==> config.mk <==
export PLATFORM = asap7
export DESIGN_NAME = mult_div_unit
export DESIGN_NICKNAME = d
export VERILOG_FILES = /design/src/rtl/mips_pkg.sv /design/src/rtl/mult_div_unit.sv
export SDC_FILE = /design/constraint.sdc
export NUM_CORES = 1
export LEC_CHECK = 0
export BUFFER_PORTS_ARGS = -buffer_cell BUFx2_ASAP7_75t_R
export CELL_PAD_IN_SITES_DETAIL_PLACEMENT = 0
export CELL_PAD_IN_SITES_GLOBAL_PLACEMENT = 1
export CORE_MARGIN = 2
export CORE_UTILIZATION = 40
export CORNER = TC
export DETAILED_ROUTE_END_ITERATION = 10
export GPL_TIMING_DRIVEN = 0
export PLACE_DENSITY = 0.69
export REMOVE_ABC_BUFFERS = 1
export SYNTH_ARGS = -nofsm -noshare
export SYNTH_HDL_FRONTEND = slang
export SYNTH_SLANG_ARGS = --single-unit
==> constraint.sdc <==
# times in ps, capacitances in fF
create_clock -name Clk -period 970 [get_ports Clk]
set_input_delay 194 -clock Clk [delete_from_list [all_inputs] [get_ports Clk]]
set_output_delay 194 -clock Clk [all_outputs]
set_load 10 [all_outputs]
==> src/rtl/mips_pkg.sv <==
// Shared MIPS datapath constants: mult/div op encodings, FSM states, iteration count.
package mips_pkg;

  localparam logic [2:0] MD_MULT  = 3'b000;
  localparam logic [2:0] MD_MULTU = 3'b001;
  localparam logic [2:0] MD_DIV   = 3'b010;
  localparam logic [2:0] MD_DIVU  = 3'b011;
  localparam logic [2:0] MD_MTHI  = 3'b100;
  localparam logic [2:0] MD_MTLO  = 3'b101;

  localparam logic [1:0] MD_IDLE  = 2'd0;
  localparam logic [1:0] MD_CALC  = 2'd1;
  localparam logic [1:0] MD_FIXUP = 2'd2;

  localparam int MD_ITER = 32;

endpackage

==> src/rtl/mult_div_unit.sv <==
// Iterative multiply/divide unit holding HI/LO. Shift-add multiply and restoring
// divide share one 64-bit accumulator; signs are stripped on entry and restored in FIXUP.
module mult_div_unit
  import mips_pkg::*;
(
  input  logic        Clk,
  input  logic        Reset,
  input  logic        Start,
  input  logic [2:0]  MDctrl,
  input  logic [31:0] Read_Data_1,
  input  logic [31:0] Alu_Src_Output,
  output logic [31:0] Hi,
  output logic [31:0] Lo,
  output logic        Busy,
  output logic        Done
);

  logic [1:0]  state_q, state_d;
  logic [5:0]  cnt_q, cnt_d;
  logic [63:0] acc_q, acc_d;
  logic [31:0] opnd_q, opnd_d;
  logic [31:0] orig_q, orig_d;
  logic        is_div_q, is_div_d;
  logic        neg_res_q, neg_res_d;
  logic        neg_rem_q, neg_rem_d;
  logic        dz_q, dz_d;
  logic [31:0] hi_q, hi_d;
  logic [31:0] lo_q, lo_d;
  logic        busy_q, busy_d;
  logic        done_q, done_d;

  logic        sgn_op;
  logic [31:0] abs_a, abs_b;
  logic [32:0] madd;
  logic [32:0] rem_sh, rem_sub;
  logic        rem_ge;
  logic [63:0] prod;
  logic [31:0] quo, rem;

  assign sgn_op = ~MDctrl[0];
  assign abs_a  = (sgn_op && Read_Data_1[31])    ? -Read_Data_1    : Read_Data_1;
  assign abs_b  = (sgn_op && Alu_Src_Output[31]) ? -Alu_Src_Output : Alu_Src_Output;

  // Multiply: acc = {partial product, remaining multiplier bits}; carry rides in bit 32.
  assign madd = {1'b0, acc_q[63:32]} + {1'b0, (acc_q[0] ? opnd_q : 32'd0)};

  // Divide: acc = {partial remainder, dividend bits / quotient bits shifted in}.
  assign rem_sh  = acc_q[63:31];
  assign rem_sub = rem_sh - {1'b0, opnd_q};
  assign rem_ge  = (rem_sh >= {1'b0, opnd_q});

  assign prod = neg_res_q ? -acc_q : acc_q;
  assign quo  = neg_res_q ? -acc_q[31:0]  : acc_q[31:0];
  assign rem  = neg_rem_q ? -acc_q[63:32] : acc_q[63:32];

  always_comb begin
    state_d   = state_q;
    cnt_d     = cnt_q;
    acc_d     = acc_q;
    opnd_d    = opnd_q;
    orig_d    = orig_q;
    is_div_d  = is_div_q;
    neg_res_d = neg_res_q;
    neg_rem_d = neg_rem_q;
    dz_d      = dz_q;
    hi_d      = hi_q;
    lo_d      = lo_q;
    busy_d    = busy_q;
    done_d    = 1'b0;
    case (state_q)
      MD_IDLE: begin
        if (Start) begin
          case (MDctrl)
            MD_MULT, MD_MULTU, MD_DIV, MD_DIVU: begin
              state_d   = MD_CALC;
              cnt_d     = 6'd0;
              busy_d    = 1'b1;
              is_div_d  = MDctrl[1];
              acc_d     = MDctrl[1] ? {32'd0, abs_a} : {32'd0, abs_b};
              opnd_d    = MDctrl[1] ? abs_b : abs_a;
              orig_d    = Read_Data_1;
              neg_res_d = sgn_op & (Read_Data_1[31] ^ Alu_Src_Output[31]);
              neg_rem_d = sgn_op & Read_Data_1[31];
              dz_d      = (Alu_Src_Output == 32'd0);
            end
            MD_MTHI: hi_d = Read_Data_1;
            MD_MTLO: lo_d = Read_Data_1;
            default: ;
          endcase
        end
      end
      MD_CALC: begin
        if (is_div_q)
          acc_d = rem_ge ? {rem_sub[31:0], acc_q[30:0], 1'b1}
                         : {rem_sh[31:0],  acc_q[30:0], 1'b0};
        else
          acc_d = {madd, acc_q[31:1]};
        cnt_d = cnt_q + 6'd1;
        if (cnt_q == 6'(MD_ITER - 1))
          state_d = MD_FIXUP;
      end
      MD_FIXUP: begin
        state_d = MD_IDLE;
        busy_d  = 1'b0;
        done_d  = 1'b1;
        if (!is_div_q) begin
          hi_d = prod[63:32];
          lo_d = prod[31:0];
        end else if (dz_q) begin
          hi_d = orig_q;
          lo_d = 32'hFFFF_FFFF;
        end else begin
          hi_d = rem;
          lo_d = quo;
        end
      end
      default: state_d = MD_IDLE;
    endcase
  end

  always_ff @(posedge Clk or posedge Reset) begin
    if (Reset) begin
      state_q   <= MD_IDLE;
      cnt_q     <= 6'd0;
      acc_q     <= 64'd0;
      opnd_q    <= 32'd0;
      orig_q    <= 32'd0;
      is_div_q  <= 1'b0;
      neg_res_q <= 1'b0;
      neg_rem_q <= 1'b0;
      dz_q      <= 1'b0;
      hi_q      <= 32'd0;
      lo_q      <= 32'd0;
      busy_q    <= 1'b0;
      done_q    <= 1'b0;
    end else begin
      state_q   <= state_d;
      cnt_q     <= cnt_d;
      acc_q     <= acc_d;
      opnd_q    <= opnd_d;
      orig_q    <= orig_d;
      is_div_q  <= is_div_d;
      neg_res_q <= neg_res_d;
      neg_rem_q <= neg_rem_d;
      dz_q      <= dz_d;
      hi_q      <= hi_d;
      lo_q      <= lo_d;
      busy_q    <= busy_d;
      done_q    <= done_d;
    end
  end

  assign Hi   = hi_q;
  assign Lo   = lo_q;
  assign Busy = busy_q;
  assign Done = done_q;

  // Illegal ops are dropped by the FSM; flag them loudly in simulation.
  a_illegal_op: assert property (@(posedge Clk) disable iff (Reset)
    !(Start && state_q == MD_IDLE && MDctrl[2:1] == 2'b11))
    else $error("mult_div_unit: illegal MDctrl %b with Start", MDctrl);

endmodule
# Yosys cells after proc, flatten, opt, wreduce, memory -nomap -nowiden
# Cells that the tools add are included.
totals:
  reg_bits: 206
  inputBits: 70
  wordCells: 87
classes:
  n_addsub: 8
  n_lt_le_gt_ge: 1
  eq_ne: 13
  muxes: 34
  n_bitwise: 4
  n_reduce_logical: 14
op_table:
  columns: ["cell", "n"]
  rows:
  - ["2-to-1 mux 32 bit", 15]
  - ["2-to-1 mux 64 bit", 5]
  - ["negation 32 bit", 4]
  - ["one-hot mux 32 bit (2 select lines)", 2]
  - ["one-hot mux 64 bit (2 select lines)", 1]
  - ["negation 64 bit", 1]
  - ["adder 32 x 32 -> 33 bit", 1]
  - ["greater-or-equal comparator 33 x 32 -> 1 bit", 1]
  - ["zero test 32 bit", 1]
  - ["subtractor 32 bit", 1]
  - ["AND reduction 3 bit", 6]
  - ["2-to-1 mux 6 bit", 2]
  - ["one-hot mux 6 bit (2 select lines)", 1]
  - ["adder 6 x 1 -> 6 bit (second input constant)", 1]
  - ["== test 3 x 2 -> 1 bit (second input constant)", 2]
  - ["== test 3 bit (second input constant)", 2]
  - ["== test 6 x 5 -> 1 bit (second input constant)", 1]
  - ["2-to-1 mux 2 bit", 3]
  - ["inequality test 2 x 1 -> 1 bit (second input constant)", 3]
  - ["inequality test 2 bit (second input constant)", 2]
  - ["one-hot mux 2 bit (2 select lines)", 1]
  - ["nonzero test 2 bit", 2]
  - ["OR reduction 4 bit", 1]
  - ["== test 3 x 1 -> 1 bit (second input constant)", 1]
  - ["10 further kinds", 14]

# Logic depth before layout (Yosys ltp)
# Gate-level depths: netlist of run 1.
depth:
  depth_word: 7
  mapped_depth: 17

# Worst setup path after synthesis of run 1
# OpenSTA, ideal clock, no wires.
synth_path:
  path_type: "input to register"
  from: "input Read_Data_1[0]"
  to: "register acc_q[28]"
  setup_time_ps: 26.1
  arrival_ps: 593.3
  t_required_ps: 943.9
  path_slack_ps: 350.7
  cell_stages: 11
  cell_sequence: "BUFx3 OR5x1 OR5x1 OR5x1 OR5x1 OA21x2 XOR2x2 NOR2x1 AO221x1 OA211x2 AOI21x1"
synth_via:
  elab_chain_len: 6
synth_lines:
  columns: ["item", "line_no", "source"]
  rows:
  - ["start, declared", "mult_div_unit.sv:10", "input logic [31:0] Read_Data_1,"]
  - ["negation 32 bit", "mult_div_unit.sv:41", "assign abs_a = (sgn_op && Read_Data_1[31]) ? -Read_Data_1 : Read_Data_1;"]
  - ["2-to-1 mux 32 bit", "mult_div_unit.sv:41", null]
  - ["2-to-1 mux 32 bit", "mult_div_unit.sv:79", "acc_d = MDctrl[1] ? {32'd0, abs_a} : {32'd0, abs_b};"]
  - ["2-to-1 mux 64 bit", "mult_div_unit.sv:73", "case (MDctrl)"]
  - ["2-to-1 mux 64 bit", "mult_div_unit.sv:72", "if (Start) begin"]
  - ["one-hot mux 64 bit (2 select lines)", "mult_div_unit.sv:70", "case (state_q)"]
  - ["end signal, assigned", "mult_div_unit.sv:125", "acc_q <= 64'd0;"]
  - ["end signal, assigned", "mult_div_unit.sv:139", "acc_q <= acc_d;"]
  - ["end, declared", "mult_div_unit.sv:20", "logic [63:0] acc_q, acc_d;"]
# Every way passes these cells. The select of a mux whose other input is x is not followed.
# A chain may end at the register's enable or synchronous reset.

# Worst setup path in the final report of run 1
layout_path:
  from: "register acc_q[48]"
  to: "register acc_q[57]"
layout_via:
  elab_chain_len: 4
  elab_cells_between_ends: 6
  classes_between: "2 x add/sub; 1 x order compare; 3 x mux"
layout_lines:
  columns: ["item", "line_no", "source"]
  rows:
  - ["subtractor 32 bit or greater-or-equal comparator 33 x 32 -> 1 bit (tied branches)", "mult_div_unit.sv:49, mult_div_unit.sv:50", null]
  - ["2-to-1 mux 64 bit", "mult_div_unit.sv:94", "acc_d = rem_ge ? {rem_sub[31:0], acc_q[30:0], 1'b1}"]
  - ["2-to-1 mux 64 bit *", "mult_div_unit.sv:93", "if (is_div_q)"]
  - ["one-hot mux 64 bit (2 select lines) *", "mult_div_unit.sv:70", null]
# Mark *: on every way between the ends. The rest lies on a longest branch, timed or not.

==> results of run 1 <==
## layout make-up
| class | count | area [sq um] | share of cell area |
|---|---|---|---|
| multi-input combinational | 1924 | 211 | 0.619 |
| sequential | 206 | 78.1 | 0.229 |
| timing repair buffer | 190 | 21.8 | 0.0640 |
| tie | 206 | 9.01 | 0.0265 |
| tap | 256 | 7.46 | 0.0219 |
| inverter | 162 | 7.22 | 0.0212 |
| clock buffer | 20 | 5.44 | 0.0160 |
| clock inverter | 7 | 0.700 | 0.00206 |
## worst min path at each step
stage          slack [ps]          to       start
2_1_floorplan          66   acc_q[28]   acc_q[28]
3_3_place_gp           68  state_q[1]    cnt_q[5]
3_5_place_dp           70  orig_q[27]  orig_q[27]
4_1_cts                70  orig_q[31]  orig_q[31]
5_1_grt                71  state_q[1]    cnt_q[5]
6_report               69  state_q[1]    cnt_q[5]
## power breakdown
group          switching (mW)  total [mW]  internal [mW]
clock                   0.109       0.230          0.121
sequential              0.245       0.646          0.401
combinational            1.03        2.27           1.25
## metal layers
metal	track usage	wire length (microns)
M2	0.261	3650
M3	0.231	4820
M4	0.0256	1070
M5	0.0164	225
M6	0	0
M7	0	0
## cells by family after synthesis
logic type               Yosys count
other                              1
AND/OR/NAND/NOR                  785
buffers and inverters            373
AO/OA/AOI/OAI                    819
XOR/XNOR                         284
adder cells (fa/ha/maj)           36
flip-flops                       206
## registers in the layout, summed over array words and instances, names as in the netlist, 2 cells and up
register	cells
opnd_q	32
cnt_q	6
orig_q	32
Lo	32
Hi	32
acc_q	64
state_q	2
## critical path: cells and delay by family, from the launching register on
| family | cells | cell delay, ps |
|---|---|---|
| AND/OR/NAND/NOR | 2 | 180 |
| flip-flops | 1 | 111 |
| XOR/XNOR | 1 | 32 |
| buffers and inverters | 1 | 62 |
| AO/OA/AOI/OAI | 6 | 237 |
## metrics by stage
stage               setup TNS [ps]  utilization
floorplan                        0            -
global placement            -22056        0.421
detailed placement               0        0.436
CTS                              0        0.444
global route                     0        0.444
finish                           0        0.444
## placed cells by master, fill, tap and decap left out, types with 34 or more instances in the layout
cell type / n
BUFx2: 136
AND2x2: 181
AND3x1: 88
AO32x1: 37
XNOR2x2: 232
TIEHIx1: 206
NAND2x1: 160
OAI21x1: 34
XOR2x2: 50
MAJx2: 34
AO21x1: 298
OA211x2: 144
INVx1: 157
OR2x2: 72
OR3x1: 86
OA21x2: 140
DFFASRHQNx1: 206
AOI22x1: 34
AOI21x1: 49
NOR2x1: 118
==> flow_summary.ini, run 1 <==
[yosys]
yosys-top-cells-area = DFFASRHQNx1 25%, XNOR2x2 12%, AO21x1 8.4%
ys_seq_area_frac = 0.251
synth.distinct_cells = 41
synth_compound_area_frac = 0.287
synthSimpleGateAreaFrac = 0.228
syn_area_sq_um = 311
ys_warn_count = 1
synth_top_cell_area_share = 0.251
netlist_top_cells_count = 299 x AO21x1, 232 x XNOR2x2, 210 x BUFx2, 206 x DFFASRHQNx1, 181 x AND2x2
syn-instance-count = 2504
synth_comb_area_leader = compound AO/OA/AOI/OAI gates
async_flop_share = 1.00
synth_ff_type = DFFASRHQNx1
synthAdderAreaFrac = 0.0156
ys_ff_latch = 206
synth_xor_area_frac = 0.146
yosys.area.top_type = DFFASRHQNx1
synth.avg_cell_area_sq_um = 0.124
synth_most_common_cell = AO21x1

[worst_setup_path]
worstPathRequired_ps = 1038
worstPathCellList = INVx1, OA211x2, OA21x2, OA222x2, AO221x1, AO221x1, NOR2x1, OR4x1, XNOR2x2, AO221x1
r2r_end = acc_q[57]
path_class = flip-flop to flip-flop
cp-endpoint = acc_q[57]
crit_path_start_kind = flip-flop
crit_arrival_ps = 717
startpoint = acc_q[48]
path_max_fanout = 22
crit_top_cell = AO221x1
reg2reg_depth = 10
end_kind = flip-flop
cpPeakStageDelay_ps = 111
crit_slowest_cell = DFFASRHQNx1
worst_r2r_startpoint = acc_q[48]
ff2ff_setup_slack_ps = 321

[sta]
slew_violations = 0
hold_slack_ps = 69.4
slew_headroom = 0.0225
setup_viol = 0
skew_ps = 9.49
setup_slack_ps = 321
finalWorstPathRequiredPeriod_ps = 649
fmax_mhz = 1540
hold_viol = 0
worst_slew_pin_slew_ps = 313
fin_crit_sh = 0.669
rsz0062_at_grt = no

[global_routing]
grt_pass1_wl_mm = 13.9
grt_pass1_vias = 22022
grt-ovfl-total = 0
grt_max_degree = 50
grtUsageTotal = 0.110

[placement]
preCtsSetupSlack_ps = 298
place_area_sq_um = 334
routabilityCongestion = 0.595
io_buffers = 135
place_inst = 2944
hpwlAfterDp_mm = 7.48

[detailed_routing]
vias_per_cell = 8.67
post_drt_wl_per_cell_microns = 3.28
drc_errors = 0
detail-route-antenna-nets = 0
wirelength_mm = 9.76
drtIter0Drc = 626
firstDrtPassIters = 4
num_vias = 25751

[outcome]
outcome = complete, no violations

[floorplanning]
core_area_sq_um = 766
die_area_sq_mm = 0.00102
chipWidth_microns = 31.9
num_io_pins = 136
start_util = 0.406
die_y_microns = 31.9
std_cell_rows = 102

[layout]
drive_gt1_frac = 0.403
nets = 2778
stdcell_count = 2971
design_area_sq_um = 340
diodes = 0
n_fill_cell = 4014
area_delta_synth_final_pct = 9.33

[clock_network]
clk_transition_reported_paths_ps = 16
cts-root-buf = BUFx8
clk_latency_ps = 88
clk_path_buf_depth = 3
cts_setup_buffers = 0
cts_buffers = 16
cts-resized-gates = 0
cts.sinks = 206
ctsHoldBuffers = 0
cts_tree = built
htreeDepth = 1

[pwr]
ir_worst_vdd_uv = 2370
p_leak_nw = 267
power.total_mw = 3.15
power.density_mw_per_mm2 = 9250

[min_path]
hold_depth = 1
hold_path.class = flip-flop to flip-flop

[job]
drv_cap = 0
(Power assumes the default switching activity.)
==> inputs of run 2 (changes only) <==
- ABC_AREA: default -> 1
- clock period: 970 -> 660 ps (I/O delays scaled with it)
==> flow_summary.ini, run 2 <==
[sta]
fmax_mhz = 1580
setup_slack_ps = 28.4
slew_headroom = 0.183
setup_tns_ps = 0
fin_crit_sh = 0.957
slew_violations = 0
rsz0062_at_grt = no
finalWorstPathRequiredPeriod_ps = 632
hold_viol = 0
setup_viol = 0
skew_ps = 11.7
worst_slew_pin_slew_ps = 262
hold_slack_ps = 56.1

[floorplanning]
std_cell_rows = 107
core_area_sq_um = 844
start_util = 0.406
num_io_pins = 136
chipWidth_microns = 33.3
die_y_microns = 33.3
die_area_sq_mm = 0.00111

[layout]
layout_common_cells = 405 x INVx1, 402 x AO21x1, 299 x NOR2x1
diodes = 0
final_core_util = 0.442
layout_commonest_cell = INVx1
registers.top_by_ff_count = acc_q
nets = 3317
largest_register_ffs = 64
drive_gt1_frac = 0.214
design_area_sq_um = 373
area_delta_synth_final_pct = 8.67

[global_routing]
grt_util_m3 = 0.230
gr-max-usage-layer = M2
grt_use_m2 = 0.275
grtUsageTotal = 0.114
grt_pass1_vias = 24034
gr-usage-m4 = 0.0351
grt-ovfl-total = 0
grt_max_degree = 52
grt_pass1_wl_mm = 15.6

[clock_network]
cts_buffers = 15
ctsHoldBuffers = 0
cts-resized-gates = 0
cts_tree = built
cts.sinks = 206
clk_path_buf_depth = 3
cts_setup_buffers = 0
cts-root-buf = BUFx8
htreeDepth = 1
clk_transition_reported_paths_ps = 18
clk_latency_ps = 90

[worst_setup_path]
path_class = flip-flop to flip-flop
worst_r2r_startpoint = state_q[0]
path_max_fanout = 25
r2r_end = Lo[31]
crit_path_start_kind = flip-flop
reg2reg_depth = 8
ff2ff_setup_slack_ps = 28
end_kind = flip-flop
worstPathRequired_ps = 724
crit_arrival_ps = 696

[detailed_routing]
route.m4.wl_mm = 1.25
vias_per_cell = 8.04
wl_m3_mm = 5.25
wirelength_mm = 11.0
post_drt_wl_per_cell_microns = 3.13
m2Wirelength_mm = 4.29
num_vias = 28307
detail-route-antenna-nets = 0
firstDrtPassIters = 6
drc_errors = 0
drtIter0Drc = 541

[yosys]
netlist_top_cells_count = 414 x INVx1, 403 x AO21x1, 299 x NOR2x1, 283 x NAND2x1, 246 x OAI21x1
ys_ff_latch = 206
ys_warn_count = 1
ys_seq_area_frac = 0.228
async_flop_share = 1.00
synth_ff_type = DFFASRHQNx1
yosys.area.top_type = DFFASRHQNx1
yosys-top-cells-area = DFFASRHQNx1 23%, AO21x1 10%, OAI21x1 8.4%
synth_most_common_cell = INVx1
synth_top_cell_area_share = 0.228
syn_area_sq_um = 343
synth.distinct_cells = 47
synth.avg_cell_area_sq_um = 0.114
syn-instance-count = 3000

[placement]
place_area_sq_um = 367
preCtsSetupSlack_ps = -18.8
io_buffers = 135
routabilityCongestion = 0.623
hpwlAfterDp_mm = 9.08

[job]
drv_cap = 0

[min_path]
hold_end = Lo[22]
hold_path.class = flip-flop to flip-flop
hold_start = Lo[22]
hold_depth = 1

[pwr]
p_leak_nw = 269
ir_worst_vdd_uv = 4000
power.density_mw_per_mm2 = 11200

[outcome]
outcome = complete, no violations
==> run 2: logic make-up (layout without fill, tap and decap cells) <==
logic type                 after synthesis  after routing  share of synthesized area
other                                    1            206                   0.000128
AOI/OAI and AO/OA                     1045           1045                      0.326
and+or+nand+nor                        983            983                      0.268
adders and majority gates                4              4                    0.00196
xor gates and xnor gates               170            170                     0.0799
buffers and inverters                  591            638                     0.0964
DFF                                    206            206                      0.228
==> run 2: where the power goes <==
part           total, mW  leakage (nW)  internal, mW  switching [mW]
clock network      0.313          8.29         0.161           0.152
registers          0.824          35.8         0.562           0.262
logic               3.06           224          1.25            1.81
==> run 2: final cells by class <==
class | count | area [sq um]
fill | 4553 | 471
multi-input combinational | 2202 | 232
sequential | 206 | 78.1
timing repair buffer | 183 | 21.2
inverter | 431 | 19.4
tie | 206 | 9.01
tap | 268 | 7.81
clock buffer | 18 | 4.90
clock inverter | 6 | 0.583
==> run 2: metal layers <==
metal | up-vias | part of all wire
M6 | 0 | 0
M2 | 16140 | 0.39
M1 | 10093 | -
M5 | 2 | 0.022
M4 | 152 | 0.11
M3 | 1920 | 0.48
M7 | - | 0
==> run 2: worst max-delay path by stage <==
stage,startpoint,end,slack (ps)
2_1_floorplan,is_div_q,acc_q[2],-407
3_3_place_gp,is_div_q,acc_q[34],-960
3_5_place_dp,MDctrl[1],Lo[31],-19
4_1_cts,state_q[0],Hi[22],4
5_1_grt,state_q[1],Lo[19],3
6_report,state_q[0],Lo[31],28
==> run 2: through the flow <==
step / power [mW] / std cells
2_1_floorplan: 3.41 / 3045
5_1_grt: 4.34 / 3520
3_5_place_dp: 3.86 / 3496
4_1_cts: 4.18 / 3520
3_3_place_gp: 3.92 / 3448
6_report: 4.19 / 3520
==> run 2: worst max-delay path, stage by stage (launching register included) <==
cell and delay (ps):
DFFASRHQNx1 128, INVx1 63, NOR2x1 36, BUFx10 37, BUFx10 30, NOR2x1 87, INVx1 132, OA22x2 54
NAND2x1 14
